## src/rtl/rx_tlp_dllp_arbiter_if.sv

```systemverilog
// rx_tlp_dllp_arbiter_if: bus bundle between the RX packet filter, the TLP/DLLP
// arbiter and the data link layer.
//   tlp_in/tlp_valid, dllp_in/dllp_valid : class beats from the filter (no backpressure)
//   out_data/out_valid/out_is_dllp       : granted beat towards the data link layer
//   out_ready                            : sink accepts the current beat
//   ovf_clr, tlp_ovf, dllp_ovf           : sticky overflow flags and their clear strobe
//   tlp_grant_cnt, dllp_grant_cnt        : accepted-beat counters (only with RX_ARB_STATS_EN)
// modport slave is the arbiter side, modport master is the surrounding logic side.
interface rx_tlp_dllp_arbiter_if #(
  parameter int unsigned DATA_WIDTH = 128
);
  logic [DATA_WIDTH-1:0] tlp_in;
  logic                  tlp_valid;
  logic [DATA_WIDTH-1:0] dllp_in;
  logic                  dllp_valid;
  logic [DATA_WIDTH-1:0] out_data;
  logic                  out_valid;
  logic                  out_is_dllp;
  logic                  out_ready;
  logic                  ovf_clr;
  logic                  tlp_ovf;
  logic                  dllp_ovf;
`ifdef RX_ARB_STATS_EN
  logic [15:0]           tlp_grant_cnt;
  logic [15:0]           dllp_grant_cnt;

  modport slave (
    input  tlp_in, tlp_valid, dllp_in, dllp_valid, out_ready, ovf_clr,
    output out_data, out_valid, out_is_dllp, tlp_ovf, dllp_ovf, tlp_grant_cnt, dllp_grant_cnt
  );

  modport master (
    output tlp_in, tlp_valid, dllp_in, dllp_valid, out_ready, ovf_clr,
    input  out_data, out_valid, out_is_dllp, tlp_ovf, dllp_ovf, tlp_grant_cnt, dllp_grant_cnt
  );
`else
  modport slave (
    input  tlp_in, tlp_valid, dllp_in, dllp_valid, out_ready, ovf_clr,
    output out_data, out_valid, out_is_dllp, tlp_ovf, dllp_ovf
  );

  modport master (
    output tlp_in, tlp_valid, dllp_in, dllp_valid, out_ready, ovf_clr,
    input  out_data, out_valid, out_is_dllp, tlp_ovf, dllp_ovf
  );
`endif
endinterface

```

## src/rtl/rx_tlp_dllp_arbiter.sv

```systemverilog
// rx_tlp_dllp_arbiter: buffers TLP and DLLP beats in one FIFO per class and
// merges them onto a single registered output. DLLPs have priority, but after
// MAX_DLLP_RUN consecutive DLLP grants with a TLP waiting, one TLP is forced out.
// Ports:
//   clk    : clock, rising edge
//   rst_n  : asynchronous active-low reset
//   bus_io : rx_tlp_dllp_arbiter_if.slave (inputs, output beat, overflow flags)
// Optional feature: define RX_ARB_STATS_EN to add saturating per-class counters
// of accepted output beats (bus_io.tlp_grant_cnt / bus_io.dllp_grant_cnt).
module rx_tlp_dllp_arbiter #(
  parameter int unsigned DATA_WIDTH   = 128,
  parameter int unsigned FIFO_DEPTH   = 4,
  parameter int unsigned MAX_DLLP_RUN = 4
) (
  input logic                  clk,
  input logic                  rst_n,
  rx_tlp_dllp_arbiter_if.slave bus_io
);

  localparam int unsigned PtrW     = $clog2(FIFO_DEPTH);
  localparam logic [PtrW:0] DepthCnt = (PtrW + 1)'(FIFO_DEPTH);
  localparam logic [PtrW:0] PtrOne   = (PtrW + 1)'(1);
  localparam logic [3:0]    MaxRun   = 4'(MAX_DLLP_RUN);
  localparam int unsigned Tlp  = 0;
  localparam int unsigned Dllp = 1;

  typedef enum logic [0:0] {SNormal, SForceTlp} state_e;

  state_e     state_q, state_d;
  logic [3:0] run_q, run_d;

  // Class FIFOs, index Tlp / Dllp. Pointers carry one extra wrap bit.
  logic [DATA_WIDTH-1:0] in_data [2];
  logic [DATA_WIDTH-1:0] mem_q   [2][FIFO_DEPTH];
  logic [DATA_WIDTH-1:0] head    [2];
  logic [PtrW:0]         wr_ptr_q [2];
  logic [PtrW:0]         rd_ptr_q [2];
  logic [PtrW:0]         fill     [2];
  logic [1:0]            in_valid, fifo_ne, fifo_full, push, pop, ovf_set;
  logic [1:0]            ovf_q, ovf_d;

  logic                  load;
  logic                  out_valid_q, out_valid_d;
  logic                  out_is_dllp_q, out_is_dllp_d;
  logic [DATA_WIDTH-1:0] out_data_q, out_data_d;

  assign in_valid      = {bus_io.dllp_valid, bus_io.tlp_valid};
  assign in_data[Tlp]  = bus_io.tlp_in;
  assign in_data[Dllp] = bus_io.dllp_in;

  always_comb begin
    for (int c = 0; c < 2; c++) begin
      fill[c]      = wr_ptr_q[c] - rd_ptr_q[c];
      fifo_ne[c]   = (fill[c] != '0);
      fifo_full[c] = (fill[c] == DepthCnt);
      head[c]      = mem_q[c][rd_ptr_q[c][PtrW-1:0]];
    end
  end

  // A full FIFO still accepts when its head leaves in the same cycle.
  assign push    = in_valid & (~fifo_full | pop);
  assign ovf_set = in_valid & fifo_full & ~pop;

  always_ff @(posedge clk or negedge rst_n) begin
    if (!rst_n) begin
      for (int c = 0; c < 2; c++) begin
        wr_ptr_q[c] <= '0;
        rd_ptr_q[c] <= '0;
      end
    end else begin
      for (int c = 0; c < 2; c++) begin
        if (push[c]) wr_ptr_q[c] <= wr_ptr_q[c] + PtrOne;
        if (pop[c])  rd_ptr_q[c] <= rd_ptr_q[c] + PtrOne;
      end
    end
  end

  // Storage needs no reset: emptiness is defined by the pointers alone.
  always_ff @(posedge clk) begin
    for (int c = 0; c < 2; c++) begin
      if (push[c]) mem_q[c][wr_ptr_q[c][PtrW-1:0]] <= in_data[c];
    end
  end

  // Load opportunity: output register empty or being drained this cycle.
  assign load = ~out_valid_q | bus_io.out_ready;

  // FSM: state register
  always_ff @(posedge clk or negedge rst_n) begin
    if (!rst_n) begin
      state_q <= SNormal;
      run_q   <= 4'd0;
    end else begin
      state_q <= state_d;
      run_q   <= run_d;
    end
  end

  // FSM: next state and DLLP run counter
  always_comb begin
    state_d = state_q;
    run_d   = run_q;
    unique case (state_q)
      SNormal: begin
        if (pop[Dllp] && fifo_ne[Tlp]) begin
          run_d = run_q + 4'd1;
        end else if (pop[Tlp]) begin
          run_d = 4'd0;
        end
        if (!fifo_ne[Tlp]) run_d = 4'd0;
        if (run_d == MaxRun) state_d = SForceTlp;
      end
      SForceTlp: begin
        if (pop[Tlp] || !fifo_ne[Tlp]) begin
          state_d = SNormal;
          run_d   = 4'd0;
        end
      end
      default: begin
        state_d = SNormal;
        run_d   = 4'd0;
      end
    endcase
  end

  // FSM: grant outputs (a grant pops the head of the granted FIFO)
  always_comb begin
    pop = 2'b00;
    if (load) begin
      unique case (state_q)
        SNormal: begin
          if (fifo_ne[Dllp])     pop[Dllp] = 1'b1;
          else if (fifo_ne[Tlp]) pop[Tlp]  = 1'b1;
        end
        SForceTlp: pop[Tlp] = fifo_ne[Tlp];
        default:   pop      = 2'b00;
      endcase
    end
  end

  // Output register; holds its contents while stalled.
  always_comb begin
    out_valid_d   = out_valid_q;
    out_data_d    = out_data_q;
    out_is_dllp_d = out_is_dllp_q;
    if (load) begin
      out_valid_d = |pop;
      if (pop[Dllp]) begin
        out_data_d    = head[Dllp];
        out_is_dllp_d = 1'b1;
      end else if (pop[Tlp]) begin
        out_data_d    = head[Tlp];
        out_is_dllp_d = 1'b0;
      end
    end
  end

  always_ff @(posedge clk or negedge rst_n) begin
    if (!rst_n) begin
      out_valid_q   <= 1'b0;
      out_data_q    <= '0;
      out_is_dllp_q <= 1'b0;
    end else begin
      out_valid_q   <= out_valid_d;
      out_data_q    <= out_data_d;
      out_is_dllp_q <= out_is_dllp_d;
    end
  end

  // Sticky overflow: a new overflow wins over a simultaneous clear.
  assign ovf_d = ovf_set | (ovf_q & {2{~bus_io.ovf_clr}});

  always_ff @(posedge clk or negedge rst_n) begin
    if (!rst_n) ovf_q <= 2'b00;
    else        ovf_q <= ovf_d;
  end

  assign bus_io.out_valid   = out_valid_q;
  assign bus_io.out_data    = out_data_q;
  assign bus_io.out_is_dllp = out_is_dllp_q;
  assign bus_io.tlp_ovf     = ovf_q[Tlp];
  assign bus_io.dllp_ovf    = ovf_q[Dllp];

`ifdef RX_ARB_STATS_EN
  logic        accept;
  logic [15:0] tlp_cnt_q, tlp_cnt_d, dllp_cnt_q, dllp_cnt_d;

  assign accept = out_valid_q & bus_io.out_ready;

  // Increment takes precedence over ovf_clr; counters saturate.
  always_comb begin
    tlp_cnt_d  = bus_io.ovf_clr ? 16'd0 : tlp_cnt_q;
    dllp_cnt_d = bus_io.ovf_clr ? 16'd0 : dllp_cnt_q;
    if (accept && !out_is_dllp_q) begin
      tlp_cnt_d = (tlp_cnt_q == 16'hFFFF) ? 16'hFFFF : tlp_cnt_q + 16'd1;
    end
    if (accept && out_is_dllp_q) begin
      dllp_cnt_d = (dllp_cnt_q == 16'hFFFF) ? 16'hFFFF : dllp_cnt_q + 16'd1;
    end
  end

  always_ff @(posedge clk or negedge rst_n) begin
    if (!rst_n) begin
      tlp_cnt_q  <= 16'd0;
      dllp_cnt_q <= 16'd0;
    end else begin
      tlp_cnt_q  <= tlp_cnt_d;
      dllp_cnt_q <= dllp_cnt_d;
    end
  end

  assign bus_io.tlp_grant_cnt  = tlp_cnt_q;
  assign bus_io.dllp_grant_cnt = dllp_cnt_q;
`endif

endmodule

```

## src/flat_wrapper.sv

```systemverilog
// flat-port wrapper written by rule: the top's interface ports become plain ports
module rx_tlp_dllp_arbiter_flat 
#(
  parameter int unsigned DATA_WIDTH   = 128,
  parameter int unsigned FIFO_DEPTH   = 4,
  parameter int unsigned MAX_DLLP_RUN = 4
)
  (clk, rst_n, bus_io_tlp_in, bus_io_tlp_valid, bus_io_dllp_in, bus_io_dllp_valid, bus_io_out_ready, bus_io_ovf_clr, bus_io_out_data, bus_io_out_valid, bus_io_out_is_dllp, bus_io_tlp_ovf, bus_io_dllp_ovf);
  rx_tlp_dllp_arbiter_if #(.DATA_WIDTH(DATA_WIDTH)) bus_io_i ();
  input logic clk;
  input logic rst_n;
  input wire logic [$bits(bus_io_i.tlp_in)-1:0] bus_io_tlp_in;
  input wire logic [$bits(bus_io_i.tlp_valid)-1:0] bus_io_tlp_valid;
  input wire logic [$bits(bus_io_i.dllp_in)-1:0] bus_io_dllp_in;
  input wire logic [$bits(bus_io_i.dllp_valid)-1:0] bus_io_dllp_valid;
  input wire logic [$bits(bus_io_i.out_ready)-1:0] bus_io_out_ready;
  input wire logic [$bits(bus_io_i.ovf_clr)-1:0] bus_io_ovf_clr;
  output wire logic [$bits(bus_io_i.out_data)-1:0] bus_io_out_data;
  output wire logic [$bits(bus_io_i.out_valid)-1:0] bus_io_out_valid;
  output wire logic [$bits(bus_io_i.out_is_dllp)-1:0] bus_io_out_is_dllp;
  output wire logic [$bits(bus_io_i.tlp_ovf)-1:0] bus_io_tlp_ovf;
  output wire logic [$bits(bus_io_i.dllp_ovf)-1:0] bus_io_dllp_ovf;
  assign bus_io_i.tlp_in = bus_io_tlp_in;
  assign bus_io_i.tlp_valid = bus_io_tlp_valid;
  assign bus_io_i.dllp_in = bus_io_dllp_in;
  assign bus_io_i.dllp_valid = bus_io_dllp_valid;
  assign bus_io_i.out_ready = bus_io_out_ready;
  assign bus_io_i.ovf_clr = bus_io_ovf_clr;
  assign bus_io_out_data = bus_io_i.out_data;
  assign bus_io_out_valid = bus_io_i.out_valid;
  assign bus_io_out_is_dllp = bus_io_i.out_is_dllp;
  assign bus_io_tlp_ovf = bus_io_i.tlp_ovf;
  assign bus_io_dllp_ovf = bus_io_i.dllp_ovf;
  rx_tlp_dllp_arbiter #(.DATA_WIDTH(DATA_WIDTH), .FIFO_DEPTH(FIFO_DEPTH), .MAX_DLLP_RUN(MAX_DLLP_RUN)) u_core (.clk(clk), .rst_n(rst_n), .bus_io(bus_io_i));
endmodule
```

## config.mk

```make
export PLATFORM = asap7
export DESIGN_NAME = rx_tlp_dllp_arbiter_flat
export DESIGN_NICKNAME = d
export VERILOG_FILES = /design/src/rtl/rx_tlp_dllp_arbiter_if.sv /design/src/rtl/rx_tlp_dllp_arbiter.sv /design/src/flat_wrapper.sv
export SDC_FILE = /design/constraint.sdc
export NUM_CORES = 1
export LEC_CHECK = 0
export BUFFER_PORTS_ARGS = -buffer_cell BUFx2_ASAP7_75t_R
export CAP_MARGIN = 10
export CORE_UTILIZATION = 65
export CORNER = TC
export DETAILED_ROUTE_END_ITERATION = 7
export PLACE_DENSITY = 0.87
export SETUP_SLACK_MARGIN = 2.0
export SLEW_MARGIN = 20
export SYNTH_ARGS = -nofsm -noshare
export SYNTH_HDL_FRONTEND = slang
export SYNTH_SLANG_ARGS = --single-unit
```

## constraint.sdc

```tcl
# times in ps, capacitances in fF
create_clock -name clk -period 600 [get_ports clk]
set_clock_uncertainty 20 [all_clocks]
set_input_delay 60 -clock clk [delete_from_list [all_inputs] [get_ports clk]]
set_output_delay 60 -clock clk [all_outputs]
set_load 5 [all_outputs]
```

Yosys cells after proc, flatten, opt, wreduce, memory -nomap -nowiden:

Memories as Yosys holds them, arrays and structs flattened.
Index checks and enable logic that the tools add are counted.

* register bits: 149
* bits in writable memories: 1024
* output and inout bits: 132
* logic and storage cells: 87
* memories kept: 1

Memories
* u_core.mem_q: words 2, bits a word 512, read ports 2, clocked after Yosys merged registers in 0, wr ports 2, RTL line rx_tlp_dllp_arbiter.sv:34 `logic [DATA_WIDTH-1:0] mem_q [2][FIFO_DEPTH];`

* add/subtract/negate cells: 7
* $lt $le $gt $ge: 6
* eq/ne operators: 4
* muxes and demuxes: 33
* bitwise logic cells: 16
* reduce and logical (&&, ||, !) cells: 10

Operators with widths (count)
* $mux W128: 8
* $mux W512: 2
* $bmux W128 S2: 2
* $demux W128 S2: 2
* $mux W4: 5
* $add A3 B1 Y3 const B: 4
* $ge A3 B3 Y1 const B: 4
* $not A2 Y3: 4
* $mux W1: 10
* $and A2 B2 Y2: 4
* $pmux W4 S2: 1
* $eq A3 B3 Y1 const B: 2
* $lt A3 B1 Y1 const B: 2
* $reduce_bool A3 Y1: 2
* $sub A3 B3 Y3: 2
* $add A4 B1 Y4 const B: 1
* $eq A4 B3 Y1 const B: 1
* $not A2 Y2: 2
* $or A2 B2 Y2: 2
* $pmux W1 S2: 2
* $logic_and A1 B1 Y1: 3
* $not A1 Y1: 3
* $mux W2: 1
* $ne A2 B2 Y1 const B: 1
* 6 further kinds: 6

Logic depth before layout (Yosys ltp):

Gate-level depths: netlist of the first run.

* depth in word-level cells: 13
* mapped depth: 8
* mapped depth without buffers: 5

Worst setup path before layout of the first run:

No wires, ideal clock.

* path kind: reg-to-reg
* from: reg u_core.wr_ptr_q[0] in the netlist's numbering
* to: mem u_core.mem_q[0][645] in the netlist's numbering
* library setup time: 20.1 ps
* arrival time: 294.2 ps
* required time: 559.9 ps
* path slack: 265.7 ps
* stages on the path, launching flop included: 9
* period minus slack after synthesis: 334.3 ps
* cells stage by stage: DFFASRHQNx1 XOR2x2 OR4x2 AND4x1 BUFx3 BUFx4f BUFx3 NOR2x1 AO21x1

RTL lines
* start, declared: RTL line rx_tlp_dllp_arbiter.sv:36 `logic [PtrW:0] wr_ptr_q [2];`
* start signal, assigned by index: RTL line rx_tlp_dllp_arbiter.sv:72 `if (push[c]) wr_ptr_q[c] <= wr_ptr_q[c] + PtrOne;`
* end, declared: RTL line rx_tlp_dllp_arbiter.sv:34

==> results of run 1 <==
-- flip-flops by register name (all words and copies together), names as in the netlist --
name and count:
u_core.bus_io.out_is_dllp 1, u_core.state_q 1, u_core.rd_ptr_q 6, u_core.mem_q 1024
u_core.ovf_q 2, u_core.wr_ptr_q 6, u_core.run_q 4, u_core.bus_io.out_data 128
u_core.bus_io.out_valid 1
-- critical path: stages, from the launching register on --
cell	delay, ps
DFFASRHQNx1	86
XOR2x2	41
OA31x2	31
OAI21x1	37
BUFx6f	44
BUFx10	55
AOI21x1	33
AO21x1	30
BUFx2	19
-- through the flow --
step	hold slack (ps)	power (mW)	utilization [%]
2_1_floorplan	18.8	11.5	-
3_3_place_gp	37.0	12.1	67.1
3_5_place_dp	37.9	12.2	67.1
4_1_cts	0.0396	14.2	76.6
5_1_grt	0.199	14.9	77.1
6_report	6.83	14.6	77.1
-- kinds of logic (layout without fill, tap and decap cells) --
family          after synthesis  after routing  synth area share, %
other cells                   1            149              0.00554
compound gates             2456           2456                 31.1
xor+xnor                     20             20                0.407
flops                      1173           1173                 45.0
simple gates               1321           1321                 14.7
buf+inv                    1168           2516                 8.79
-- per-layer routing --
layer,GRT usage (%),up-vias,routed length (µm)
M2,37.2,32700,5830
M5,2.95,2,560
M6,0,2,0
M3,37.3,5216,10200
M4,3.31,542,2830
M7,0,-,2
M1,-,23000,-
-- final timing paths --
path	cells past startpoint	from	slack, ps	endpoint
hold / removal	5	bus_io_tlp_in[114]	7	u_core.mem_q[0][114]$_DFFE_PP_
max in group asynchronous	7	rst_n	451	u_core.bus_io.out_data[81]$_DFFE_PN0P_
setup / recovery	8	u_core.rd_ptr_q[0]$_DFFE_PN0P_	92	u_core.mem_q[0][404]$_DFFE_PP_
setup reg to reg	8	u_core.rd_ptr_q[0]$_DFFE_PN0P_	92	u_core.mem_q[0][404]$_DFFE_PP_
min in group asynchronous	5	rst_n	8	u_core.bus_io.out_data[118]$_DFFE_PN0P_
hold reg to reg	2	u_core.mem_q[0][501]$_DFFE_PP_	47	u_core.mem_q[0][501]$_DFFE_PP_
-- cell usage after synthesis (all sizes together) --
library cell / n
AND2: 9
AO21: 1283
TIEHI: 1
INV: 657
NAND3: 2
AOI21: 513
OAI22: 2
OA211: 385
BUF: 511
XOR2: 6
AO32: 2
OA31: 1
DFFASRHQN: 149
NOR2: 646
OR2: 1
AND3: 11
AO31: 1
AND4: 4
OAI21: 6
DFFHQN: 1024
OA21: 263
NAND2: 513
OR4: 1
OR3: 134
XNOR2: 14
-- layout make-up --
cell class                 count  area, µm²
tap                          321       9.36
sequential                  1173        355
tie                          149       6.52
clock inverter                14       1.36
multi-input combinational   3797        365
timing repair buffer        1748        137
inverter                     657       28.8
fill                        4675        275
clock buffer                  97       24.6
-- report_power, final --
| group | total [mW] | leakage, nW | internal (mW) | switching, mW |
|---|---|---|---|---|
| logic | 7.39 | 432 | 3.67 | 3.72 |
| clock network | 1.67 | 39.1 | 0.863 | 0.808 |
| registers | 5.49 | 263 | 4.51 | 0.977 |
==> reports/qor.log, run 1 <==
[status] run status finished clean
[worst_setup_path] endpoint kind of the worst setup timing path register
[final_layout] antenna diode count 0
[timing] max-slew headroom at the worst pin 0.182%
[clock_tree] TritonCTS Buffers 59
[timing] aggregate negative setup slack 0 ps
[clock_tree] post-CTS setup buffer count 0
[flow_run] reported max-cap violation count 0
[grt] gr ovfl total 0
[logic_synthesis] synthesized netlist cell count 6,139
[logic_synthesis] dominant cells by area after synthesis DFFHQNx1, AO21x1, AOI21x1
[logic_synthesis] Mapped Area 789 µm²
[final_layout] commonest non-fill, non-tap cell in the layout BUFx2
[final_layout] area of all placed cells without fillers 927 µm²
[timing] final max-slew violation count 0
[timing] clock period minus worst slack 508 ps
[logic_synthesis] top-area cell type share of the netlist area 37.8%
[final_layout] Layout Nets 7,847
[place] number of port buffers 393
[floorplan] overall die width 36.8 µm
[clock_tree] Clk Latency, worst-skew pair 115 ps
[logic_synthesis] share of synthesized area occupied by flip-flops and latches 45.0%
[final_layout] layout-stage area growth over the synthesis result 17.5%
[timing] total of endpoints with negative setup slack in the final report 0
[clock_tree] clock transition at the registers of the reported paths 22 ps
[place] placed wire-length estimate 10,400 µm
[timing] worst-case setup margin in the final layout 92.2 ps
[timing] Slew @ Worst Pin 319 ps
[place] final weighted congestion in routability-driven placement 0.566
[place] number of cells after detailed placement 6,603
[clock_tree] hold buffer count at CTS 1,221
[logic_synthesis] distinct cell type count of the synthesized netlist 28
[hold_path] kind of path behind the tightest hold check in2reg
[grt] global router's overall resource usage 16.7%
[route] total vias in the final route 61,500
[worst_setup_path] worst endpoint data arrival time 593 ps
[floorplan] IO Count 394
[route] detailed-route DRC error count 0
[worst_setup_path] type of the setup path with the least slack reg2reg
[grt] pin count of the biggest net entering global routing 131
[final_layout] fraction of final layout cells with drive strength greater than 1 33.3%
[grt] number of global-route vias before repair 57,000
[floorplan] total core area 1200 µm²
[logic_synthesis] FF+latch count, synth 1,173
[worst_setup_path] CP required 686 ps
[route] WL per Instance 2.44 µm
[clock_tree] clock sink total 1,173
[place] placed instance area 806 µm²
[route] routed wire length 19,400 µm
[clock_tree] clock tree from TritonCTS built
[timing] number of hold violations in the final report 0
[timing] unrepaired setup endpoints after global routing no
[clock_tree] number of gates given a new drive strength after cts 0
[worst_setup_path] Max Fanout on Critical Path 93
[floorplan] starting utilization of the core area 65.6%
[pwr] Static Leakage 734 nW
[clock_tree] Root Buffer Master BUFx8
[route] final antenna-violating net count 0
[logic_synthesis] total number of yosys warnings 1
[final_layout] commonest cells after routing, fill and taps aside BUFx2, AO21x1, DFFHQNx1, INVx1, NOR2x1
[worst_setup_path] startpoint kind of the worst setup timing path register
[route] number of design-rule violations left by the first detailed-router iteration 1,699
[clock_tree] buffers from clock root to sink, at most 3
[timing] Final period util 84.6%
[floorplan] chip height 36.8 µm
[timing] fmax 1970 MHz
[final_layout] post-route non-filler standard cell count 7,956
[pwr] power per standard cell area 15,700 nW/µm²
[logic_synthesis] cell type with the highest aggregate area in the netlist DFFHQNx1
[pwr] highest ir drop seen on vdd 6.84 mV
[route] via count normalized by instance count 7.74
[place] Setup WS pre-CTS 167 ps
[floorplan] Die Footprint 1360 µm²
[floorplan] number of placement rows 128
[clock_tree] Max H-tree Level 2
[logic_synthesis] Avg Inst Size Synth 0.129 µm²
[route] detailed-router iteration count before antenna repair 7
[grt] global-route wire length before repair 29,700 µm
Note: power is estimated with default switching activity, not from simulation.
==> inputs of run 2 (changes only) <==
--- a/config.mk
+++ b/config.mk
@@ -7,10 +7,10 @@
 export LEC_CHECK = 0
 export BUFFER_PORTS_ARGS = -buffer_cell BUFx2_ASAP7_75t_R
 export CAP_MARGIN = 10
-export CORE_UTILIZATION = 65
+export CORE_UTILIZATION = 55
 export CORNER = TC
 export DETAILED_ROUTE_END_ITERATION = 7
-export PLACE_DENSITY = 0.87
+export PLACE_DENSITY = 0.78
 export SETUP_SLACK_MARGIN = 2.0
 export SLEW_MARGIN = 20
 export SYNTH_ARGS = -nofsm -noshare
==> constraint.sdc (replaced) <==
# times in ps, capacitances in fF
create_clock -name clk -period 450 [get_ports clk]
set_clock_uncertainty 20 [all_clocks]
set_input_delay 45 -clock clk [delete_from_list [all_inputs] [get_ports clk]]
set_output_delay 45 -clock clk [all_outputs]
set_load 5 [all_outputs]
==> run 2 against run 1 <==
Compared with the run above:
- the flow now finishes with violations (max-slew violations, negative setup slack)
- register-to-register slack lost 120 ps
- sequential power rose by 33%
- sequential share of layout area shrank 0.78 points
- critical endpoint is now u_core.bus_io.out_data[112]$_DFFE_PN0P_
- largest cell class unchanged
==> reports/qor.log, run 2 (synthesis results as in run 1) <==
[timing] Final period util 106% [was 84.6%]
[grt] gr ovfl total 0 [unchanged]
[clock_tree] Clk Latency, worst-skew pair 113 ps [was 115 ps]
[final_layout] layout-stage area growth over the synthesis result 19.9% [was 17.5%]
[route] number of design-rule violations left by the first detailed-router iteration 1,621 [was 1,699]
[clock_tree] Max H-tree Level 2 [unchanged]
[route] total length of routed M4 wires 2560 µm [was 2830 µm]
[final_layout] share of the core filled with cells 66.7% [was 77.1%]
[route] WL per Instance 2.32 µm [was 2.44 µm]
[worst_setup_path] endpoint kind of the worst setup timing path register [unchanged]
[floorplan] IO Count 394 [unchanged]
[timing] final max-slew violation count 38 [was 0]
[clock_tree] buffers from clock root to sink, at most 3 [unchanged]
[route] routed wire length 19,200 µm [was 19,400 µm]
[status] run status finished, violations left [was finished clean]
[route] detailed-router iteration count before antenna repair 7 [unchanged]
[final_layout] fraction of final layout cells with drive strength greater than 1 35.5% [was 33.3%]
[place] placed instance area 812 µm² [was 806 µm²]
[route] total vias in the final route 61,700 [was 61,500]
[route] final antenna-violating net count 0 [unchanged]
[place] number of port buffers 393 [unchanged]
[worst_setup_path] CP required 528 ps [was 686 ps]
[place] placed wire-length estimate 11,100 µm [was 10,400 µm]
[floorplan] Die Footprint 1590 µm² [was 1360 µm²]
[timing] clock period minus worst slack 475 ps [was 508 ps]
[pwr] highest ir drop seen on vdd 9.15 mV [was 6.84 mV]
[final_layout] fill cell instance count of the final layout 6,421 [was 4,675]
[pwr] sum of internal, switching and leakage power 19.3 mW [was 14.6 mW]
[clock_tree] TritonCTS Buffers 60 [was 59]
[worst_setup_path] Crit path largest cell delay 73 ps [was 86 ps]
[place] final weighted congestion in routability-driven placement 0.558 [was 0.566]
[floorplan] overall die width 39.9 µm [was 36.8 µm]
[grt] number of global-route vias before repair 55,900 [was 57,000]
[route] routed length on M2 6360 µm [was 5830 µm]
[final_layout] commonest non-fill, non-tap cell in the layout BUFx2 [unchanged]
[floorplan] total core area 1420 µm² [was 1200 µm²]
[worst_setup_path] Register-to-Register Path Depth 7 [was 8]
[worst_setup_path] slowest library cell on the worst path OR3x1 [was DFFASRHQNx1]
[timing] max-slew headroom at the worst pin -11.4% [was 0.182%]
[grt] global router's overall resource usage 13.9% [was 16.7%]
[floorplan] starting utilization of the core area 55.6% [was 65.6%]
[worst_setup_path] worst endpoint data arrival time 553 ps [was 593 ps]
[timing] fmax 2100 MHz [was 1970 MHz]
[floorplan] number of placement rows 139 [was 128]
[worst_setup_path] sequence of cells on the critical path BUFx3, XNOR2x2, AO31x2, BUFx10, OR3x1, OA21x2, OA21x2 [was XOR2x2, OA31x2, OAI21x1, BUFx6f, BUFx10, AOI21x1, AO21x1, BUFx2]
[pwr] Static Leakage 752 nW [was 734 nW]
[worst_setup_path] Worst path most repeated cell OA21x2
[flow_run] reported max-cap violation count 0 [unchanged]
[grt] pin count of the biggest net entering global routing 129 [was 131]
[final_layout] Layout Nets 8,108 [was 7,847]
[hold_path] worst hold path stage count 6 [was 5]
[clock_tree] clock tree from TritonCTS built [unchanged]
[final_layout] commonest cells after routing, fill and taps aside BUFx2, AO21x1, DFFHQNx1, INVx1, NOR2x1 [unchanged]
[timing] total of endpoints with negative setup slack in the final report 45 [was 0]
[route] detailed-route DRC error count 0 [unchanged]
[worst_setup_path] startpoint kind of the worst setup timing path register [unchanged]
[timing] aggregate negative setup slack -585 ps [was 0 ps]
[timing] worst-case setup margin in the final layout -25.2 ps [was 92.2 ps]
[timing] hold slack 9.34 ps [was 6.83 ps]
[clock_tree] Root Buffer Master BUFx8 [unchanged]
[hold_path] kind of path behind the tightest hold check in2reg [unchanged]
[worst_setup_path] type of the setup path with the least slack reg2reg [unchanged]
[route] via count normalized by instance count 7.48 [was 7.74]
[floorplan] chip height 39.9 µm [was 36.8 µm]
[status] violated checks max-slew violations, negative setup slack
[pwr] power per standard cell area 20,400 nW/µm² [was 15,700 nW/µm²]
[worst_setup_path] Max Fanout on Critical Path 98 [was 93]
[route] M3 wire len 9820 µm [was 10,200 µm]
[timing] number of hold violations in the final report 0 [unchanged]
[final_layout] Largest register FFs 1,024 [unchanged]
[grt] global-route wire length before repair 29,000 µm [was 29,700 µm]
[clock_tree] clock sink total 1,173 [unchanged]
[final_layout] area of all placed cells without fillers 946 µm² [was 927 µm²]
[timing] Slew @ Worst Pin 356 ps [was 319 ps]
[clock_tree] clock transition at the registers of the reported paths 21 ps [was 22 ps]
[final_layout] antenna diode count 0 [unchanged]
run 2: cell count changes in the layout (fill, tap and decap cells not counted), moves of 2 or more:
cell	before	now
BUFx8	10	12
INVx4	0	2
BUFx24	14	8
BUFx2	1634	1865
BUFx10	24	27
BUFx3	68	80
BUFx6f	31	46
BUFx4f	5	10
run 2: through the flow:
step / worst slack [ps] / instances
after floorplan: 116 / 6287
after global placement: 58.5 / 6658
after detailed placement: 56.0 / 6659
after CTS: 34.6 / 8128
after global routing: -16.6 / 8244
final: -25.2 / 8244
run 2: final timing paths:
path	slack, ps	from	endpoint
max	-25	u_core.rd_ptr_q[1]$_DFFE_PN0P_	u_core.bus_io.out_data[112]$_DFFE_PN0P_
min	9	bus_io_dllp_in[25]	u_core.mem_q[0][793]$_DFFE_PP_
max reg2reg	-25	u_core.rd_ptr_q[1]$_DFFE_PN0P_	u_core.bus_io.out_data[112]$_DFFE_PN0P_
min reg2reg	47	u_core.mem_q[0][101]$_DFFE_PP_	u_core.mem_q[0][101]$_DFFE_PP_
max in group asynchronous	300	rst_n	u_core.bus_io.out_data[59]$_DFFE_PN0P_
min in group asynchronous	17	rst_n	u_core.bus_io.out_data[94]$_DFFE_PN0P_
run 2: area by class of cell:
type	count	area [µm²]	share of cell area, %
Tie cell	149	6.52	0.689
Multi-Input combinational cell	3797	365	38.5
Clock buffer	97	23.6	2.50
Clock inverter	15	1.20	0.126
Tap cell	348	10.1	1.07
Sequential cell	1173	355	37.5
Inverter	657	28.8	3.04
Timing Repair Buffer	2008	157	16.5
run 2: layer usage:
metal | global-route usage, % | part of all wire [%] | vias up
M1 | - | - | 23600
M2 | 32.7 | 33 | 33300
M3 | 30.2 | 51 | 4459
M4 | 2.75 | 13 | 396
M5 | 1.99 | 2.2 | 4
M6 | 0 | 0.016 | 0
M7 | 0 | 0 | -
run 2: critical path: cells and delay by family (launching register included):
kind / cells / cell delay, ps
buf+inv: 2 / 85
simple gates: 1 / 73
flops: 1 / 67
compound gates: 3 / 66
xor+xnor: 1 / 48
run 2: timing repair:
action | 4_1_cts | 5_1_grt
hold buffers | 1357 | 104
endpoints found under the hold margin | 1118 | 118
endpoints found under the setup margin | 0 | 8
setup buffers | 0 | 7
gates resized for setup | 0 | 1
run 2: report_power, final:
group	internal (mW)	leakage, nW	total, mW	switching, mW
Clock	1.09	37.3	2.16	1.07
Combinational	4.94	452	9.86	4.92
Sequential	6.02	263	7.30	1.28
==> inputs of run 3 (changes only) <==
==> constraint.sdc (replaced) <==
# times in ps, capacitances in fF
create_clock -name clk -period 450 [get_ports clk]
set_clock_uncertainty 20 [all_clocks]
set_input_delay 90 -clock clk [delete_from_list [all_inputs] [get_ports clk]]
set_output_delay 90 -clock clk [all_outputs]
set_load 5 [all_outputs]
==> run 3 against run 2 <==
Compared with the run above:
- the run now ends clean
- die area unchanged
- register-to-register slack better by 33 ps
- via count fell by 8.3%
- core utilization shrank 4.4 points
- cell count shrank 11%
- total power fell by 2.5%
- routed wire length shrank 6.5%
- design area is 6.7% lower
- sequential share of layout area rose by 2.7 points
- hold slack got worse by 1.1 ps
- highest routed layer unchanged
==> reports/qor.log, run 3 (synthesis results as in run 1) <==
[pwr] net switching power of the design 7.08 mW [was 7.27 mW]
[floorplan] chip height 39.9 µm [unchanged]
[hold_path] capture endpoint of the worst hold path u_core.wr_ptr_q[3]$_DFFE_PN0P_ [was u_core.mem_q[0][793]$_DFFE_PP_]
[floorplan] total core area 1420 µm² [unchanged]
[timing] final max-slew violation count 0 [was 38]
[place] final weighted congestion in routability-driven placement 0.562 [was 0.558]
[timing] clock period minus worst slack 442 ps [was 475 ps]
[final_layout] commonest cells after routing, fill and taps aside AO21x1, DFFHQNx1, BUFx2, INVx1, NOR2x1 [was BUFx2, AO21x1, DFFHQNx1, INVx1, NOR2x1]
[pwr] combinational cell fraction of total power 49.2% [was 51.0%]
[route] number of design-rule violations left by the first detailed-router iteration 1,364 [was 1,621]
[route] WL per Instance 2.45 µm [was 2.32 µm]
[grt] global router's overall resource usage 13.1% [was 13.9%]
[timing] Slew @ Worst Pin 302 ps [was 356 ps]
[worst_setup_path] Register-to-Register Path Depth 8 [was 7]
[timing] max-slew headroom at the worst pin 5.51% [was -11.4%]
[floorplan] Die Footprint 1590 µm² [unchanged]
[pwr] sum of internal, switching and leakage power 18.8 mW [was 19.3 mW]
[timing] aggregate negative setup slack 0 ps [was -585 ps]
[pwr] sequential power share 38.6% [was 37.8%]
[hold_path] worst hold path stage count 4 [was 6]
[worst_setup_path] worst endpoint data arrival time 514 ps [was 553 ps]
[worst_setup_path] CP required 523 ps [was 528 ps]
[pwr] highest ir drop seen on vdd 9.63 mV [was 9.15 mV]
[clock_tree] Clk Latency, worst-skew pair 117 ps [was 113 ps]
[pwr] part of the power in the clock network 12.2% [was 11.2%]
[worst_setup_path] startpoint kind of the worst setup timing path register [unchanged]
[final_layout] Largest register FFs 1,024 [unchanged]
[hold_path] beginning of the worst hold path bus_io_tlp_valid [was bus_io_dllp_in[25]]
[route] detailed-route DRC error count 0 [unchanged]
[worst_setup_path] type of the setup path with the least slack reg2reg [unchanged]
[route] detailed-router iteration count before antenna repair 4 [was 7]
[clock_tree] Max H-tree Level 2 [unchanged]
[clock_tree] clock transition at the registers of the reported paths 23 ps [was 21 ps]
[route] M3 wire len 8760 µm [was 9820 µm]
[timing] Final period util 98.2% [was 106%]
[final_layout] fraction of final layout cells with drive strength greater than 1 27.0% [was 35.5%]
[floorplan] starting utilization of the core area 55.6% [unchanged]
[floorplan] IO Count 394 [unchanged]
[clock_tree] clock tree from TritonCTS built [unchanged]
[route] total length of routed M4 wires 2240 µm [was 2560 µm]
[grt] global-route wire length before repair 27,000 µm [was 29,000 µm]
[clock_tree] clock sink total 1,173 [unchanged]
[final_layout] antenna diode count 0 [unchanged]
[timing] fmax 2260 MHz [was 2100 MHz]
[flow_run] reported max-cap violation count 0 [unchanged]
[worst_setup_path] worst reg2reg setup slack 8 ps [was -25 ps]
[final_layout] layout-stage area growth over the synthesis result 12.0% [was 19.9%]
[place] number of port buffers 393 [unchanged]
[route] final antenna-violating net count 0 [unchanged]
[grt] gr ovfl total 0 [unchanged]
[clock_tree] Root Buffer Master BUFx8 [unchanged]
[grt] number of global-route vias before repair 50,200 [was 55,900]
[final_layout] fill cell instance count of the final layout 7,155 [was 6,421]
[pwr] internal power of the cells 11.8 mW [was 12.0 mW]
[final_layout] Layout Nets 7,187 [was 8,108]
[place] placed wire-length estimate 11,400 µm [was 11,100 µm]
[route] via count normalized by instance count 7.72 [was 7.48]
[grt] pin count of the biggest net entering global routing 133 [was 129]
[worst_setup_path] endpoint of the lowest-slack register-to-register path u_core.mem_q[0][328]$_DFFE_PP_ [was u_core.bus_io.out_data[112]$_DFFE_PN0P_]
[clock_tree] buffers from clock root to sink, at most 3 [unchanged]
[timing] number of hold violations in the final report 0 [unchanged]
[worst_setup_path] endpoint kind of the worst setup timing path register [unchanged]
[pwr] power per standard cell area 21,300 nW/µm² [was 20,400 nW/µm²]
[floorplan] overall die width 39.9 µm [unchanged]
[timing] total of endpoints with negative setup slack in the final report 0 [was 45]
[floorplan] number of placement rows 139 [unchanged]
[route] routed length on M2 6450 µm [was 6360 µm]
[status] run status finished clean [was finished, violations left]
[clock_tree] TritonCTS Buffers 61 [was 60]
[pwr] net switching share of the total power 37.5% [was 37.6%]
[route] routed wire length 17,900 µm [was 19,200 µm]
[pwr] Static Leakage 696 nW [was 752 nW]
[worst_setup_path] launch point of the worst reg-to-reg path u_core.rd_ptr_q[3]$_DFFE_PN0P_ [was u_core.rd_ptr_q[1]$_DFFE_PN0P_]
[route] total vias in the final route 56,600 [was 61,700]
[hold_path] kind of path behind the tightest hold check in2reg [unchanged]
[worst_setup_path] Max Fanout on Critical Path 41 [was 98]
[timing] unrepaired setup endpoints after global routing no
[final_layout] commonest non-fill, non-tap cell in the layout AO21x1 [was BUFx2]
==> run 3: changes by cell type in the layout (fill, tap and decap cells not counted), sizes merged <==
cell     delta
BUF       -917
INV         -4
CKINVDC     +2
==> run 3: worst max path at each step <==
stage | start | to | slack [ps] | cells after the start
6_report | u_core.rd_ptr_q[3]$_DFFE_PN0P_ | u_core.mem_q[0][328]$_DFFE_PP_ | 8 | 8
3_3_place_gp | bus_io_out_ready | u_core.mem_q[0][720]$_DFFE_PP_ | 15 | 8
5_1_grt | u_core.rd_ptr_q[3]$_DFFE_PN0P_ | u_core.mem_q[0][325]$_DFFE_PP_ | 5 | 8
2_1_floorplan | u_core.wr_ptr_q[0]$_DFFE_PN0P_ | u_core.mem_q[0][645]$_DFFE_PP_ | 116 | 8
3_5_place_dp | u_core.rd_ptr_q[0]$_DFFE_PN0P_ | u_core.bus_io.out_data[33]$_DFFE_PN0P_ | 19 | 7
4_1_cts | u_core.rd_ptr_q[0]$_DFFE_PN0P_ | u_core.bus_io.out_data[15]$_DFFE_PN0P_ | 8 | 7
==> run 3: timing repair <==
action                     in CTS  in global routing
setup endpoints to repair       0                127
setup buffers                   0                  8
hold buffers                  522                  1
hold endpoints to repair     1064                  1
gates resized for setup         0                 12
==> run 3: worst max-delay path: stages, from the launching register on <==
cell and delay, ps:
DFFASRHQNx1 73, BUFx3 27, XNOR2x2 32, AND3x1 29
OAI21x1 24, BUFx10 42, BUFx3 72, AOI21x1 23
AO21x1 23
==> run 3: routing by layer <==
metal,global-route usage [%],vias to the layer above,share of wire [%]
M1,-,21700,-
M2,32.1,30900,36
M3,27.1,3548,49
M4,2.63,383,12
M5,2.16,6,2.6
M6,0,0,0.022
M7,0,-,0
==> run 3: layout make-up <==
cell class                 instances  area [µm²]  area share [%]
clock inverter                    13        1.91           0.216
multi-input combinational       3797         365            41.3
tap                              348        10.1            1.15
timing repair buffer            1086        90.6            10.3
tie                              149        6.52           0.738
clock buffer                     102        25.7            2.91
sequential                      1173         355            40.2
inverter                         657        28.9            3.28
==> run 3: metrics by stage <==
| step | worst slack, ps | hold WS (ps) | util [%] | cell area (µm²) | cells |
|---|---|---|---|---|---|
| 2_1_floorplan | 116 | 33.7 | - | 795 | 6287 |
| 3_3_place_gp | 14.6 | 44.5 | 57.4 | 814 | 6671 |
| 3_5_place_dp | 19.0 | 45.1 | 57.4 | 814 | 6671 |
| 4_1_cts | 7.90 | 0.0776 | 62.0 | 880 | 7308 |
| 5_1_grt | 5.44 | 3.36 | 62.3 | 883 | 7325 |
| 6_report | 8.06 | 8.19 | 62.3 | 883 | 7325 |
==> run 3: power by group through the flow <==
stage | Combinational (mW) | Sequential, mW | Clock [mW]
2_1_floorplan | 8.09 | 7.27 | 0
3_3_place_gp | 8.94 | 7.37 | 0
3_5_place_dp | 9.04 | 7.39 | 0
4_1_cts | 9.14 | 7.28 | 2.31
5_1_grt | 9.67 | 7.36 | 2.39
6_report | 9.26 | 7.27 | 2.31
